## src/rtl/ui_mode_ctrl_pkg.sv

```systemverilog
// Shared types, indices, field widths and wrap helpers for the front-panel
// mode controller.
package ui_ctrl_pkg;

  typedef enum logic [2:0] {
    StTop       = 3'd0,
    StSigEdit   = 3'd1,
    StSigCommit = 3'd2,
    StSigRun    = 3'd3,
    StOsiTime   = 3'd4,
    StOsiFft    = 3'd5,
    StLoa       = 3'd6
  } state_t;

  localparam int unsigned ModeW = 2;
  localparam int unsigned SelW  = 2;
  localparam int unsigned RowW  = 3;
  localparam int unsigned ParW  = 2;
  localparam int unsigned ZoomW = 2;
  localparam int unsigned DispW = RowW + 4 * ParW;

  localparam logic [ModeW-1:0] ModeTop = 2'd0;
  localparam logic [ModeW-1:0] ModeSig = 2'd1;
  localparam logic [ModeW-1:0] ModeOsi = 2'd2;
  localparam logic [ModeW-1:0] ModeLoa = 2'd3;

  localparam logic [SelW-1:0] TopSig = 2'd0;
  localparam logic [SelW-1:0] TopOsi = 2'd1;
  localparam logic [SelW-1:0] TopLoa = 2'd2;

  localparam logic [RowW-1:0] RowWave  = 3'd0;
  localparam logic [RowW-1:0] RowAmp   = 3'd1;
  localparam logic [RowW-1:0] RowFre   = 3'd2;
  localparam logic [RowW-1:0] RowPhase = 3'd3;
  localparam logic [RowW-1:0] RowApply = 3'd4;

  localparam int unsigned DispPhaseLsb = 0;
  localparam int unsigned DispFreLsb   = DispPhaseLsb + ParW;
  localparam int unsigned DispAmpLsb   = DispFreLsb + ParW;
  localparam int unsigned DispWaveLsb  = DispAmpLsb + ParW;
  localparam int unsigned DispRowLsb   = DispWaveLsb + ParW;

  localparam int unsigned EvW       = 6;
  localparam int unsigned EvRight   = 0;
  localparam int unsigned EvLeft    = 1;
  localparam int unsigned EvDown    = 2;
  localparam int unsigned EvUp      = 3;
  localparam int unsigned EvConfirm = 4;
  localparam int unsigned EvQuit    = 5;

  function automatic logic [1:0] wrap_inc2(input logic [1:0] v, input logic [1:0] max);
    return (v == max) ? 2'd0 : v + 2'd1;
  endfunction

  function automatic logic [1:0] wrap_dec2(input logic [1:0] v, input logic [1:0] max);
    return (v == 2'd0) ? max : v - 2'd1;
  endfunction

  function automatic logic [2:0] wrap_inc3(input logic [2:0] v, input logic [2:0] max);
    return (v == max) ? 3'd0 : v + 3'd1;
  endfunction

  function automatic logic [2:0] wrap_dec3(input logic [2:0] v, input logic [2:0] max);
    return (v == 3'd0) ? max : v - 3'd1;
  endfunction

endpackage

```

## src/rtl/ui_mode_ctrl_if.sv

```systemverilog
// Configuration commit bundle between the mode controller and sig_gen.
interface ui_mode_ctrl_if;
  import ui_ctrl_pkg::*;

  logic            sig_cfg_valid;
  logic            sig_cfg_ready;
  logic [ParW-1:0] sig_wave;
  logic [ParW-1:0] sig_amp;
  logic [ParW-1:0] sig_fre;
  logic [ParW-1:0] sig_phase;

  modport master (
    output sig_cfg_valid, sig_wave, sig_amp, sig_fre, sig_phase,
    input  sig_cfg_ready
  );

  modport slave (
    input  sig_cfg_valid, sig_wave, sig_amp, sig_fre, sig_phase,
    output sig_cfg_ready
  );

endinterface

```

## src/rtl/ui_mode_ctrl_evt_prio.sv

```systemverilog
// Reduces simultaneous button pulses to a single one-hot event,
// quit > confirm > up > down > left > right.
module ui_evt_prio
  import ui_ctrl_pkg::*;
(
  input  logic           btn_quit_i,
  input  logic           btn_confirm_i,
  input  logic           btn_up_i,
  input  logic           btn_down_i,
  input  logic           btn_left_i,
  input  logic           btn_right_i,
  output logic [EvW-1:0] evt_o
);

  always_comb begin
    evt_o = '0;
    if (btn_quit_i)         evt_o[EvQuit]    = 1'b1;
    else if (btn_confirm_i) evt_o[EvConfirm] = 1'b1;
    else if (btn_up_i)      evt_o[EvUp]      = 1'b1;
    else if (btn_down_i)    evt_o[EvDown]    = 1'b1;
    else if (btn_left_i)    evt_o[EvLeft]    = 1'b1;
    else if (btn_right_i)   evt_o[EvRight]   = 1'b1;
  end

endmodule

```

## src/rtl/ui_mode_ctrl.sv

```systemverilog
// Front-panel menu FSM: owns user parameters, sequences the sig_gen commit
// handshake with a watchdog, and drives datapath enables and display cursor.
module ui_mode_ctrl
  import ui_ctrl_pkg::*;
#(
  parameter int unsigned N_TOP          = 3,
  parameter int unsigned N_SIG_ROWS     = 5,
  parameter int unsigned ZOOM_MAX       = 2,
  parameter int unsigned COMMIT_TIMEOUT = 1024
) (
  input  logic               clk_50M,
  input  logic               rst,
  input  logic               btn_left,
  input  logic               btn_right,
  input  logic               btn_up,
  input  logic               btn_down,
  input  logic               btn_confirm,
  input  logic               btn_quit,
  ui_mode_ctrl_if.master     cfg_if,
  output logic [ModeW-1:0]   mode,
  output logic               level,
  output logic [SelW-1:0]    top_sel,
  output logic [RowW-1:0]    sig_row,
  output logic               sig_run,
  output logic               cfg_timeout,
  output logic               osc_en,
  output logic               fft_en,
  output logic [ZoomW-1:0]   v_zoom,
  output logic [ZoomW-1:0]   h_zoom,
  output logic               la_en,
  output logic [DispW-1:0]   disp_cfg
);

  localparam int unsigned      CntW     = $clog2(COMMIT_TIMEOUT);
  localparam logic [CntW-1:0]  CntLast  = CntW'(COMMIT_TIMEOUT - 1);
  localparam logic [SelW-1:0]  TopMax   = SelW'(N_TOP - 1);
  localparam logic [RowW-1:0]  RowMax   = RowW'(N_SIG_ROWS - 1);
  localparam logic [ZoomW-1:0] ZoomMax  = ZoomW'(ZOOM_MAX);
  localparam logic [ParW-1:0]  ParMax   = '1;

  logic [EvW-1:0] evt;

  ui_evt_prio u_evt_prio (
    .btn_quit_i    (btn_quit),
    .btn_confirm_i (btn_confirm),
    .btn_up_i      (btn_up),
    .btn_down_i    (btn_down),
    .btn_left_i    (btn_left),
    .btn_right_i   (btn_right),
    .evt_o         (evt)
  );

  state_t                state_q, state_d;
  logic [SelW-1:0]       top_sel_q, top_sel_d;
  logic [RowW-1:0]       sig_row_q, sig_row_d;
  logic [3:0][ParW-1:0]  par_q, par_d;
  logic                  run_q, run_d;
  logic                  timeout_q, timeout_d;
  logic [ZoomW-1:0]      vz_q, vz_d;
  logic [ZoomW-1:0]      hz_q, hz_d;
  logic [CntW-1:0]       cnt_q, cnt_d;
  logic [ModeW-1:0]      mode_q, mode_d;
  logic                  level_q, level_d;
  logic                  valid_q, valid_d;
  logic                  osc_q, osc_d;
  logic                  fft_q, fft_d;
  logic                  la_q, la_d;
  logic                  clr_sig;

  always_comb begin
    state_d   = state_q;
    top_sel_d = top_sel_q;
    sig_row_d = sig_row_q;
    par_d     = par_q;
    run_d     = run_q;
    vz_d      = vz_q;
    hz_d      = hz_q;
    timeout_d = 1'b0;
    cnt_d     = '0;
    clr_sig   = 1'b0;

    case (state_q)
      StTop: begin
        if (evt[EvConfirm]) begin
          case (top_sel_q)
            TopSig:  state_d = StSigEdit;
            TopOsi:  state_d = StOsiTime;
            TopLoa:  state_d = StLoa;
            default: state_d = StTop;
          endcase
        end else if (evt[EvLeft]) begin
          top_sel_d = wrap_dec2(top_sel_q, TopMax);
        end else if (evt[EvRight]) begin
          top_sel_d = wrap_inc2(top_sel_q, TopMax);
        end
      end
      StSigEdit: begin
        if (evt[EvQuit]) begin
          state_d = StTop;
          clr_sig = 1'b1;
        end else if (evt[EvConfirm]) begin
          if (sig_row_q == RowApply) state_d = StSigCommit;
        end else if (evt[EvUp]) begin
          sig_row_d = wrap_dec3(sig_row_q, RowMax);
        end else if (evt[EvDown]) begin
          sig_row_d = wrap_inc3(sig_row_q, RowMax);
        end else if (sig_row_q != RowApply) begin
          if (evt[EvLeft]) begin
            par_d[sig_row_q[1:0]] = wrap_dec2(par_q[sig_row_q[1:0]], ParMax);
          end else if (evt[EvRight]) begin
            par_d[sig_row_q[1:0]] = wrap_inc2(par_q[sig_row_q[1:0]], ParMax);
          end
        end
      end
      StSigCommit: begin
        // valid is known high here, so ready alone completes the transfer.
        if (evt[EvQuit]) begin
          state_d = StSigEdit;
        end else if (cfg_if.sig_cfg_ready) begin
          state_d = StSigRun;
          run_d   = 1'b1;
        end else if (cnt_q == CntLast) begin
          state_d   = StSigEdit;
          timeout_d = 1'b1;
        end else begin
          cnt_d = cnt_q + 1'b1;
        end
      end
      StSigRun: begin
        if (evt[EvQuit]) begin
          state_d = StTop;
          clr_sig = 1'b1;
        end else if (evt[EvConfirm]) begin
          state_d = StSigEdit;
        end
      end
      StOsiTime: begin
        if (evt[EvQuit]) begin
          state_d = StTop;
          vz_d    = '0;
          hz_d    = '0;
        end else if (evt[EvConfirm]) begin
          state_d = StOsiFft;
        end else if (evt[EvUp]) begin
          vz_d = wrap_inc2(vz_q, ZoomMax);
        end else if (evt[EvDown]) begin
          vz_d = wrap_dec2(vz_q, ZoomMax);
        end else if (evt[EvLeft]) begin
          hz_d = wrap_dec2(hz_q, ZoomMax);
        end else if (evt[EvRight]) begin
          hz_d = wrap_inc2(hz_q, ZoomMax);
        end
      end
      StOsiFft: begin
        if (evt[EvQuit]) state_d = StOsiTime;
      end
      StLoa: begin
        if (evt[EvQuit]) state_d = StTop;
      end
      default: begin
        state_d = StTop;
        clr_sig = 1'b1;
        vz_d    = '0;
        hz_d    = '0;
      end
    endcase

    if (clr_sig) begin
      top_sel_d = '0;
      sig_row_d = '0;
      par_d     = '0;
      run_d     = 1'b0;
    end

    // Enables are decoded from the next state so they stay registered.
    mode_d  = ModeTop;
    level_d = (state_d != StTop);
    valid_d = 1'b0;
    osc_d   = 1'b0;
    fft_d   = 1'b0;
    la_d    = 1'b0;
    case (state_d)
      StSigEdit, StSigRun: mode_d = ModeSig;
      StSigCommit: begin
        mode_d  = ModeSig;
        valid_d = 1'b1;
      end
      StOsiTime: begin
        mode_d = ModeOsi;
        osc_d  = 1'b1;
      end
      StOsiFft: begin
        mode_d = ModeOsi;
        osc_d  = 1'b1;
        fft_d  = 1'b1;
      end
      StLoa: begin
        mode_d = ModeLoa;
        la_d   = 1'b1;
      end
      default: mode_d = ModeTop;
    endcase
  end

  always_ff @(posedge clk_50M) begin
    if (rst) begin
      state_q   <= StTop;
      top_sel_q <= '0;
      sig_row_q <= '0;
      par_q     <= '0;
      run_q     <= 1'b0;
      timeout_q <= 1'b0;
      vz_q      <= '0;
      hz_q      <= '0;
      cnt_q     <= '0;
      mode_q    <= ModeTop;
      level_q   <= 1'b0;
      valid_q   <= 1'b0;
      osc_q     <= 1'b0;
      fft_q     <= 1'b0;
      la_q      <= 1'b0;
    end else begin
      state_q   <= state_d;
      top_sel_q <= top_sel_d;
      sig_row_q <= sig_row_d;
      par_q     <= par_d;
      run_q     <= run_d;
      timeout_q <= timeout_d;
      vz_q      <= vz_d;
      hz_q      <= hz_d;
      cnt_q     <= cnt_d;
      mode_q    <= mode_d;
      level_q   <= level_d;
      valid_q   <= valid_d;
      osc_q     <= osc_d;
      fft_q     <= fft_d;
      la_q      <= la_d;
    end
  end

  assign cfg_if.sig_cfg_valid = valid_q;
  assign cfg_if.sig_wave      = par_q[0];
  assign cfg_if.sig_amp       = par_q[1];
  assign cfg_if.sig_fre       = par_q[2];
  assign cfg_if.sig_phase     = par_q[3];

  assign mode        = mode_q;
  assign level       = level_q;
  assign top_sel     = top_sel_q;
  assign sig_row     = sig_row_q;
  assign sig_run     = run_q;
  assign cfg_timeout = timeout_q;
  assign osc_en      = osc_q;
  assign fft_en      = fft_q;
  assign v_zoom      = vz_q;
  assign h_zoom      = hz_q;
  assign la_en       = la_q;

  assign disp_cfg[DispRowLsb   +: RowW] = sig_row_q;
  assign disp_cfg[DispWaveLsb  +: ParW] = par_q[0];
  assign disp_cfg[DispAmpLsb   +: ParW] = par_q[1];
  assign disp_cfg[DispFreLsb   +: ParW] = par_q[2];
  assign disp_cfg[DispPhaseLsb +: ParW] = par_q[3];

endmodule

```

## src/flat_wrapper.sv

```systemverilog
// flat-port wrapper written by rule: the top's interface ports become plain ports
module ui_mode_ctrl_flat import ui_ctrl_pkg::*;
#(
  parameter int unsigned N_TOP          = 3,
  parameter int unsigned N_SIG_ROWS     = 5,
  parameter int unsigned ZOOM_MAX       = 2,
  parameter int unsigned COMMIT_TIMEOUT = 1024
)
  (clk_50M, rst, btn_left, btn_right, btn_up, btn_down, btn_confirm, btn_quit, mode, level, top_sel, sig_row, sig_run, cfg_timeout, osc_en, fft_en, v_zoom, h_zoom, la_en, disp_cfg, cfg_if_sig_cfg_valid, cfg_if_sig_wave, cfg_if_sig_amp, cfg_if_sig_fre, cfg_if_sig_phase, cfg_if_sig_cfg_ready);
  ui_mode_ctrl_if cfg_if_i ();
  input  logic clk_50M;
  input  logic rst;
  input  logic btn_left;
  input  logic btn_right;
  input  logic btn_up;
  input  logic btn_down;
  input  logic btn_confirm;
  input  logic btn_quit;
  output logic [ModeW-1:0] mode;
  output logic level;
  output logic [SelW-1:0] top_sel;
  output logic [RowW-1:0] sig_row;
  output logic sig_run;
  output logic cfg_timeout;
  output logic osc_en;
  output logic fft_en;
  output logic [ZoomW-1:0] v_zoom;
  output logic [ZoomW-1:0] h_zoom;
  output logic la_en;
  output logic [DispW-1:0] disp_cfg;
  output wire logic [$bits(cfg_if_i.sig_cfg_valid)-1:0] cfg_if_sig_cfg_valid;
  output wire logic [$bits(cfg_if_i.sig_wave)-1:0] cfg_if_sig_wave;
  output wire logic [$bits(cfg_if_i.sig_amp)-1:0] cfg_if_sig_amp;
  output wire logic [$bits(cfg_if_i.sig_fre)-1:0] cfg_if_sig_fre;
  output wire logic [$bits(cfg_if_i.sig_phase)-1:0] cfg_if_sig_phase;
  input wire logic [$bits(cfg_if_i.sig_cfg_ready)-1:0] cfg_if_sig_cfg_ready;
  assign cfg_if_sig_cfg_valid = cfg_if_i.sig_cfg_valid;
  assign cfg_if_sig_wave = cfg_if_i.sig_wave;
  assign cfg_if_sig_amp = cfg_if_i.sig_amp;
  assign cfg_if_sig_fre = cfg_if_i.sig_fre;
  assign cfg_if_sig_phase = cfg_if_i.sig_phase;
  assign cfg_if_i.sig_cfg_ready = cfg_if_sig_cfg_ready;
  ui_mode_ctrl #(.N_TOP(N_TOP), .N_SIG_ROWS(N_SIG_ROWS), .ZOOM_MAX(ZOOM_MAX), .COMMIT_TIMEOUT(COMMIT_TIMEOUT)) u_core (.clk_50M(clk_50M), .rst(rst), .btn_left(btn_left), .btn_right(btn_right), .btn_up(btn_up), .btn_down(btn_down), .btn_confirm(btn_confirm), .btn_quit(btn_quit), .cfg_if(cfg_if_i), .mode(mode), .level(level), .top_sel(top_sel), .sig_row(sig_row), .sig_run(sig_run), .cfg_timeout(cfg_timeout), .osc_en(osc_en), .fft_en(fft_en), .v_zoom(v_zoom), .h_zoom(h_zoom), .la_en(la_en), .disp_cfg(disp_cfg));
endmodule
```

## config.mk

```make
export PLATFORM = ihp-sg13g2
export DESIGN_NAME = ui_mode_ctrl_flat
export DESIGN_NICKNAME = d
export VERILOG_FILES = /design/src/rtl/ui_mode_ctrl_pkg.sv /design/src/rtl/ui_mode_ctrl_if.sv /design/src/rtl/ui_mode_ctrl_evt_prio.sv /design/src/rtl/ui_mode_ctrl.sv /design/src/flat_wrapper.sv
export SDC_FILE = /design/constraint.sdc
export NUM_CORES = 1
export LEC_CHECK = 0
export BUFFER_PORTS_ARGS = -buffer_cell sg13g2_buf_4
export CORE_MARGIN = 24
export CORE_UTILIZATION = 25
export CTS_BUF_LIST = sg13g2_buf_2
export DETAILED_ROUTE_END_ITERATION = 8
export PLACE_DENSITY = 0.51
export SYNTH_ARGS = -nofsm -noshare
export SYNTH_HDL_FRONTEND = slang
export SYNTH_SLANG_ARGS = --single-unit
```

## constraint.sdc

```tcl
create_clock -name clk_50M -period 2 [get_ports clk_50M]
set_input_delay 0.3 -clock clk_50M [delete_from_list [all_inputs] [get_ports clk_50M]]
set_output_delay 0.3 -clock clk_50M [all_outputs]
set_load 0.005 [all_outputs]
```

==> run metrics, run 1 <==
count of placed standard cells including taps 334; Max H-tree Level 3; number of violations reported at the end of detailed-routing iteration 0 78; # clock sinks 39; post-CTS sizing 0; Main synth FF type dfrbpq_1; maximum clock skew at final layout 0.01206 ns; total of hold buffers inserted after clock tree synthesis 0; clock root buffer buf_2; cell with the biggest individual delay on the critical path a221oi_1; worst min-delay path class in -> reg; Critical Path Most Common Cell nand4_1; number of standard cells in the layout, taps in and fillers out 344; placed inst area 4917 um2; setup repair bufs after CTS 0; pin count of the biggest net entering global routing 9; Std-Cell Core Area 15,870 um2; sort of element at the start of the critical path flip-flop; unrepaired setup endpoints after global routing false; flop and latch count out of synthesis 39; result of the run complete, no violations; arrival time reported for the critical path endpoint 1.83 ns; setup_tns 0 ns; placed wire-length estimate after detailed placement 6.680 mm; Design Area, Final approximately 5000 um2; mapped cell area 4068 um2; Final Setup Violations 0; depth of the most critical reg-to-reg path 5; first-pass GRT wire length 12.84 mm; antenna diode count 0; clock slew at the register clock pins of the worst setup and hold paths 0.07 ns; path type of the worst setup path reg -> reg; overall routing resource usage 3.736%; share of the cycle needed by the critical path after routing 84.80%; via count of the routed design 1,922; initial standard-cell utilization of the core 25.64%; detail-routed via count per cell 5.587; worst path cell trace nand4_1, nor3_2, nand4_1, a221oi_1, and3_1; number of buffers inserted during clock tree synthesis 9; core occupancy in the finished layout 31.54%; number of warnings printed during yosys synthesis 1; top-area cell type share of the netlist area 46.97%; grt ovf 0; Total Die Area 30,820 um2; area added between synthesis and finish 23.02%; largest driver fanout on the critical path 7; max-slew violation total from the final report 0; sequential element share of the synthesized area a little under half; sum of routed wire length over all layers between 8 and 9 mm; hold depth 2; crit path time final 1.696 ns; setup slack on the worst flop-to-flop path between 0.3 and 0.4 ns; fraction of layout instances using a drive strength above 1 15.99%; Tapcell Cnt 0; worst-case hold path end point u_core.v_zoom[0]; P_leak 696.1 nW; count of maximum capacitance violations 0; highest achievable clock rate 0.5896 GHz; slew at the pin with the worst max-slew slack 0.4342 ns; layout net count ~350; post-synthesis instance total around 260; power density over cell area 280.4 nW/um2; width of the die 175.6 um; number of ports placed on the die boundary between 40 and 50; Std-Cell Rows 33; Post-Route Hold Slack ~0.20 ns; worst supply voltage drop on vdd 0.002143 V; per-instance average area after synthesis 15.53 um2; placer congestion estimate 0.5055; Die Y-Extent around 180 um; normalized max-slew margin just over 80%; top post-synthesis cells by area dfrbpq_1 47%, nor2_1 5.9%, a21oi_1 4.7%; clock latency reported for the late side of the worst-skew pair 0.26 ns; routed len/inst 23.89 um; final hold viol count 0; launching point of the worst reg2reg path u_core.cnt_q[1]; pins over their fanout limit 0; nature of the critical path endpoint flip-flop; CTS tree done; via count of the first global-routing pass 2,060; start point of the worst hold path rst; residual antenna-violating net count after detailed routing 0; clock tree buffer depth 2; number of port buffers 45; Fillers 1,069; post-route DRC violation count 0; Netlist cell types 28; number of iterations in the first detailed-routing pass 4; Crit Reg-Reg Endpoint u_core.fft_en; CP Data Required Time 2.14 ns; Largest stage delay, worst path 0.44 ns; cell accounting for the most synthesized area dfrbpq_1; initial antenna violation count 0
## Yosys cell counts (6+ instances only)
master / instances
nand3_1: 7
nor4_1: 9
a21oi_1: 21
nand4_1: 7
nand2_1: 14
o21ai_1: 18
nor2_1: 33
xor2_1: 8
buf_1: 21
inv_1: 16
xnor2_1: 12
dfrbpq_1: 39
a21o_1: 6
nand2b_1: 6
nor3_1: 8
## layout by cell type (no fill, tap or decap), types with 5 or more instances in the layout
cell	n
and3_1	5
nor3_1	8
a21oi_1	21
nor4_1	9
nand2_1	14
nand3b_1	5
a21o_1	6
nand4_1	7
xor2_1	8
nor2_1	33
xnor2_1	12
dfrbpq_1	39
nand2b_1	6
inv_1	17
buf_1	10
o21ai_1	18
tiehi	39
nand3_1	7
buf_4	45
buf_2	9
## cell families (layout without fill, tap and decap cells)
kind of cell	Yosys count	count (layout)	synth area share [%]
other cells	1	39	0.1784
flops	39	39	46.97
simple gates	112	112	25.51
xor+xnor	20	20	7.137
mux	2	2	1.873
buf+inv	37	81	5.888
compound gates	51	51	12.44
## stage by stage
stage	total power (W)	setup slack, ns
6_report	0.001403	0.3041
5_1_grt	0.001456	0.09891
4_1_cts	0.001417	0.2986
3_5_place_dp	0.001160	0.3132
3_3_place_gp	0.001160	0.4183
2_1_floorplan	0.001127	0.6137
## final cells by class
class | instances | area, um2 | share of cell area (%)
Sequential cell | 39 | 1911 | 38.18
Timing Repair Buffer | 55 | 725.8 | 14.50
Clock buffer | 9 | 81.65 | 1.632
Clock inverter | 1 | 5.443 | 0.1088
Inverter | 16 | 87.09 | 1.740
Tie cell | 39 | 283.0 | 5.656
Multi-Input combinational cell | 185 | 1911 | 38.18
## routing by layer
metal	share of wire (%)	track usage [%]	routed length (um)
Metal3	49	6.501	4028
Metal4	0.56	0	46
Metal2	50	8.657	4141
Metal5	0	0	0
## sequential cells by signal, indices dropped and copies added, names as in the netlist, 2 cells and up
signal	cells
u_core.cnt_q	10
u_core.top_sel	2
u_core.cfg_if.sig_phase	2
u_core.cfg_if.sig_wave	2
u_core.state_q	3
u_core.h_zoom	2
u_core.sig_row	3
u_core.cfg_if.sig_fre	2
u_core.mode	2
u_core.cfg_if.sig_amp	2
u_core.v_zoom	2
## where the power goes
| group | internal [W] | switching [W] |
|---|---|---|
| Combinational | 0.0000321 | 0.0000484 |
| Clock | 0.0000902 | 0.000171 |
| Sequential | 0.00106 | 0.00000470 |
## worst max-delay path by stage
stage | start | end | slack (ns) | cells after the start
2_1_floorplan | u_core.cnt_q[0] | u_core.fft_en | 0.61 | 5
3_3_place_gp | btn_quit | u_core.cnt_q[2] | 0.42 | 7
3_5_place_dp | u_core.cnt_q[0] | u_core.fft_en | 0.31 | 5
4_1_cts | u_core.cnt_q[0] | u_core.fft_en | 0.30 | 5
5_1_grt | u_core.cnt_q[0] | u_core.fft_en | 0.1 | 5
6_report | u_core.cnt_q[1] | u_core.fft_en | 0.30 | 5
## worst max-delay path, delay by kind of cell, from the launching register on
kind	cells	cell delay, ns
AND/OR/NAND/NOR	4	0.92
flip-flops	1	0.23
AO/OA/AOI/OAI	1	0.44
Note: power is estimated with default switching activity, not from simulation.
==> run 2: changes to the inputs <==
- ABC_AREA: not set -> 1
- clock period: 2 -> 1.6 ns (I/O delays scaled with it)
==> run 2 against run 1 <==
Effect of this change:
- critical path depth rose by 5
- register-to-register slack got worse by 0.06 ns
- highest routed layer unchanged
- wire length fell by 6.7%
- non-clock buffer count fell by 5
- die area fell by 5.4%
- setup slack got worse by 0.061 ns
==> run metrics, run 2 <==
initial antenna violation count 0 (unchanged); fraction of layout instances using a drive strength above 1 18.98% (+3.0 points); detail-routed via count per cell 5.249 (-6.0%); Largest stage delay, worst path 0.28 ns (-0.16 ns); post-route DRC violation count 0 (unchanged); first-pass GRT wire length 11.76 mm (-8.4%); placed wire-length estimate after detailed placement 6.258 mm (-6.3%); path type of the worst setup path reg -> reg; most frequent cell after synthesis inv_1; commonest cells after routing, fill and taps aside 45 x buf_4, 41 x inv_1, 39 x nor2_1, 39 x dfrbpq_1, 39 x tiehi; number of standard cells in the layout, taps in and fillers out 353 (+2.6%); area added between synthesis and finish 26.02%; number of violations reported at the end of detailed-routing iteration 0 62 (-21%); result of the run complete, no violations; number of port buffers 45 (unchanged); Max H-tree Level 3 (unchanged); count of placed standard cells including taps 343 (+2.7%); share of the cycle needed by the critical path after routing 84.78% (about the same); clock root buffer buf_2; mapped cell area 3765 um2 (-7.4%); Std-Cell Core Area 14,340 um2 (-9.6%); via count of the first global-routing pass 1,855 (-10%); routed len/inst 21.71 um (-9.1%); normalized max-slew margin 87.48% (+4.8 points); post-synthesis instance total 266 (+1.5%); max-slew violation total from the final report 0 (unchanged); sort of element at the start of the critical path flip-flop; combinational family with the most area after synthesis simple AND/OR/NAND/NOR gates; Design Area, Final 4745 um2 (-5.2%); top-area cell type share of the netlist area 50.75% (+3.8 points); # clock sinks 39 (unchanged); setup repair bufs after CTS 0 (unchanged); number of iterations in the first detailed-routing pass 4 (unchanged); count of maximum capacitance violations 0 (unchanged); arrival time reported for the critical path endpoint 1.50 ns (-0.33 ns); crit path time final 1.357 ns (-0.3394 ns); grt ovf 0 (unchanged); width of the die 170.7 um (-2.8%); FF/Latch Area 1911 um2 (unchanged); per-instance average area after synthesis 14.15 um2 (-8.8%); unrepaired setup endpoints after global routing false; basic-gate share of the synthesized area counting and, or, nand and nor cells 26.80% (+1.3 points); maximum clock skew at final layout 0.01385 ns (+0.001798 ns); pin count of the biggest net entering global routing 9 (unchanged); Netlist cell types 25 (-11%); number of warnings printed during yosys synthesis 1 (unchanged); parity-gate share of the synthesized area counting xor and xnor cells 1.157% (-6.0 points); fraction of synthesized area in multiplexers 0% (-1.9 points); top post-synthesis cells by area dfrbpq_1 51%, nor2_1 7.5%, a21oi_1 6.5%; Critical Path Most Common Cell nand2_2; nature of the critical path endpoint flip-flop; most common library cells after synthesis 40 x inv_1, 39 x dfrbpq_1, 39 x nor2_1; CTS tree done; highest achievable clock rate 0.7372 GHz (+25%); placed inst area 4650 um2 (-5.4%); P_leak 614.2 nW (-12%); worst supply voltage drop on vdd 0.002553 V (+19%); Total Die Area 29,140 um2 (-5.4%); clock latency reported for the late side of the worst-skew pair 0.26 ns (about the same); initial standard-cell utilization of the core 26.25% (+0.61 points); antenna diode count 0 (unchanged); power density over cell area 366.0 nW/um2 (+31%); CP Data Required Time 1.75 ns (-0.39 ns); Std-Cell Rows 31 (-6.1%); pins over their fanout limit 0 (unchanged); commonest non-fill, non-tap cell in the layout buf_4; cell with the biggest individual delay on the critical path dfrbpq_1; clock tree buffer depth 2 (unchanged); placer congestion estimate 0.4956 (-2.0%); setup_tns 0 ns (unchanged); Final Setup Violations 0 (unchanged); residual antenna-violating net count after detailed routing 0 (unchanged); largest driver fanout on the critical path 8 (+1); Fillers 984 (-8.0%); synthesized-area fraction occupied by ao, oa, aoi and oai cells 12.91% (+0.47 points); Main synth FF type dfrbpq_1; Tapcell Cnt 0 (unchanged); Largest Register u_core.cnt_q; slew at the pin with the worst max-slew slack 0.3140 ns (-0.1202 ns); cell accounting for the most synthesized area dfrbpq_1; number of ports placed on the die boundary 46 (unchanged); flop and latch count out of synthesis 39 (unchanged); overall routing resource usage 3.735% (about the same); sequential element share of the synthesized area 50.75% (+3.8 points); layout net count 363 (+2.5%); via count of the routed design 1,853 (-3.6%); worst path cell trace inv_1, nor3_1, nand2_1, inv_1, a221oi_1, nand2_2, inv_4, nor2_2, nand2_2, nand2_2; final hold viol count 0 (unchanged); area of the multi-input gates 1546 um2 (-19%); total of hold buffers inserted after clock tree synthesis 0 (unchanged); clock slew at the register clock pins of the worst setup and hold paths 0.07 ns (about the same); sum of routed wire length over all layers 7.663 mm (-6.7%); worst min-delay path class in -> reg; number of buffers inserted during clock tree synthesis 9 (unchanged); Die Y-Extent 170.7 um (-2.8%); number of flip-flops under the largest register name 10 (unchanged)
-- run 2: cell types whose count changed after synthesis, sizes merged, moves of 7 or more --
cell and change:
buf -10, nand2 +19, xor2 -7, inv +25, nor4 -8, nor2 +7
nor3 +17, xnor2 -10
-- run 2: routing by layer --
layer	GRT usage, %	wire length (um)
Metal5	0	0
Metal4	0.07771	167
Metal3	6.271	3501
Metal2	8.859	3995
-- run 2: repair_timing --
item,in CTS,in global routing
gates resized for setup,0,1
endpoints found under the setup margin,0,2
hold endpoints to repair,0,0
-- run 2: kinds of logic (layout without fill, tap and decap cells) --
group,count (synthesis),count (layout)
buffers and inverters,52,101
DFF,39,39
xor gates and xnor gates,3,3
and+or+nand+nor,119,119
other,1,39
AOI/OAI and AO/OA,52,52
-- run 2: worst max-delay path, delay by kind of cell, from the launching register on --
family                 cells  cell delay, ns
AND/OR/NAND/NOR            6            0.58
flip-flops                 1            0.28
buffers and inverters      3            0.25
AO/OA/AOI/OAI              1            0.14
-- run 2: through the flow --
stage          hold WS (ns)  total power [W]  worst slack [ns]  util (%)
6_report             0.1410         0.001736            0.2435     33.08
5_1_grt              0.1039         0.001800           0.02456     33.08
4_1_cts              0.1249         0.001755            0.1656     33.03
3_5_place_dp         0.2729         0.001431            0.1434     32.42
3_3_place_gp         0.2684         0.001431            0.1760     32.42
2_1_floorplan        0.2579         0.001391            0.4188         -
-- run 2: final timing paths --
| check | from | endpoint | slack (ns) | cells past startpoint |
|---|---|---|---|---|
| worst max-delay path | u_core.state_q[2] | u_core.mode[0] | 0.24 | 10 |
| worst min-delay path | rst | u_core.state_q[2] | 0.14 | 2 |
| worst max register to register | u_core.state_q[2] | u_core.mode[0] | 0.24 | 10 |
| worst min register to register | u_core.cnt_q[0] | u_core.cnt_q[0] | 0.29 | 1 |
-- run 2: layout make-up --
type	count	area share (%)
timing repair buffer	50	14.53
tie	39	5.966
inverter	41	4.818
multi-input combinational	174	32.58
clock inverter	1	0.1147
clock buffer	9	1.721
sequential	39	40.27
-- run 2: power breakdown --
part	internal (W)	switching (W)	total (W)
registers	0.00132	0.00000444	0.00132
clock network	0.000113	0.000216	0.000330
logic	0.0000315	0.0000523	0.0000838
total	0.00146	0.000273	0.00174
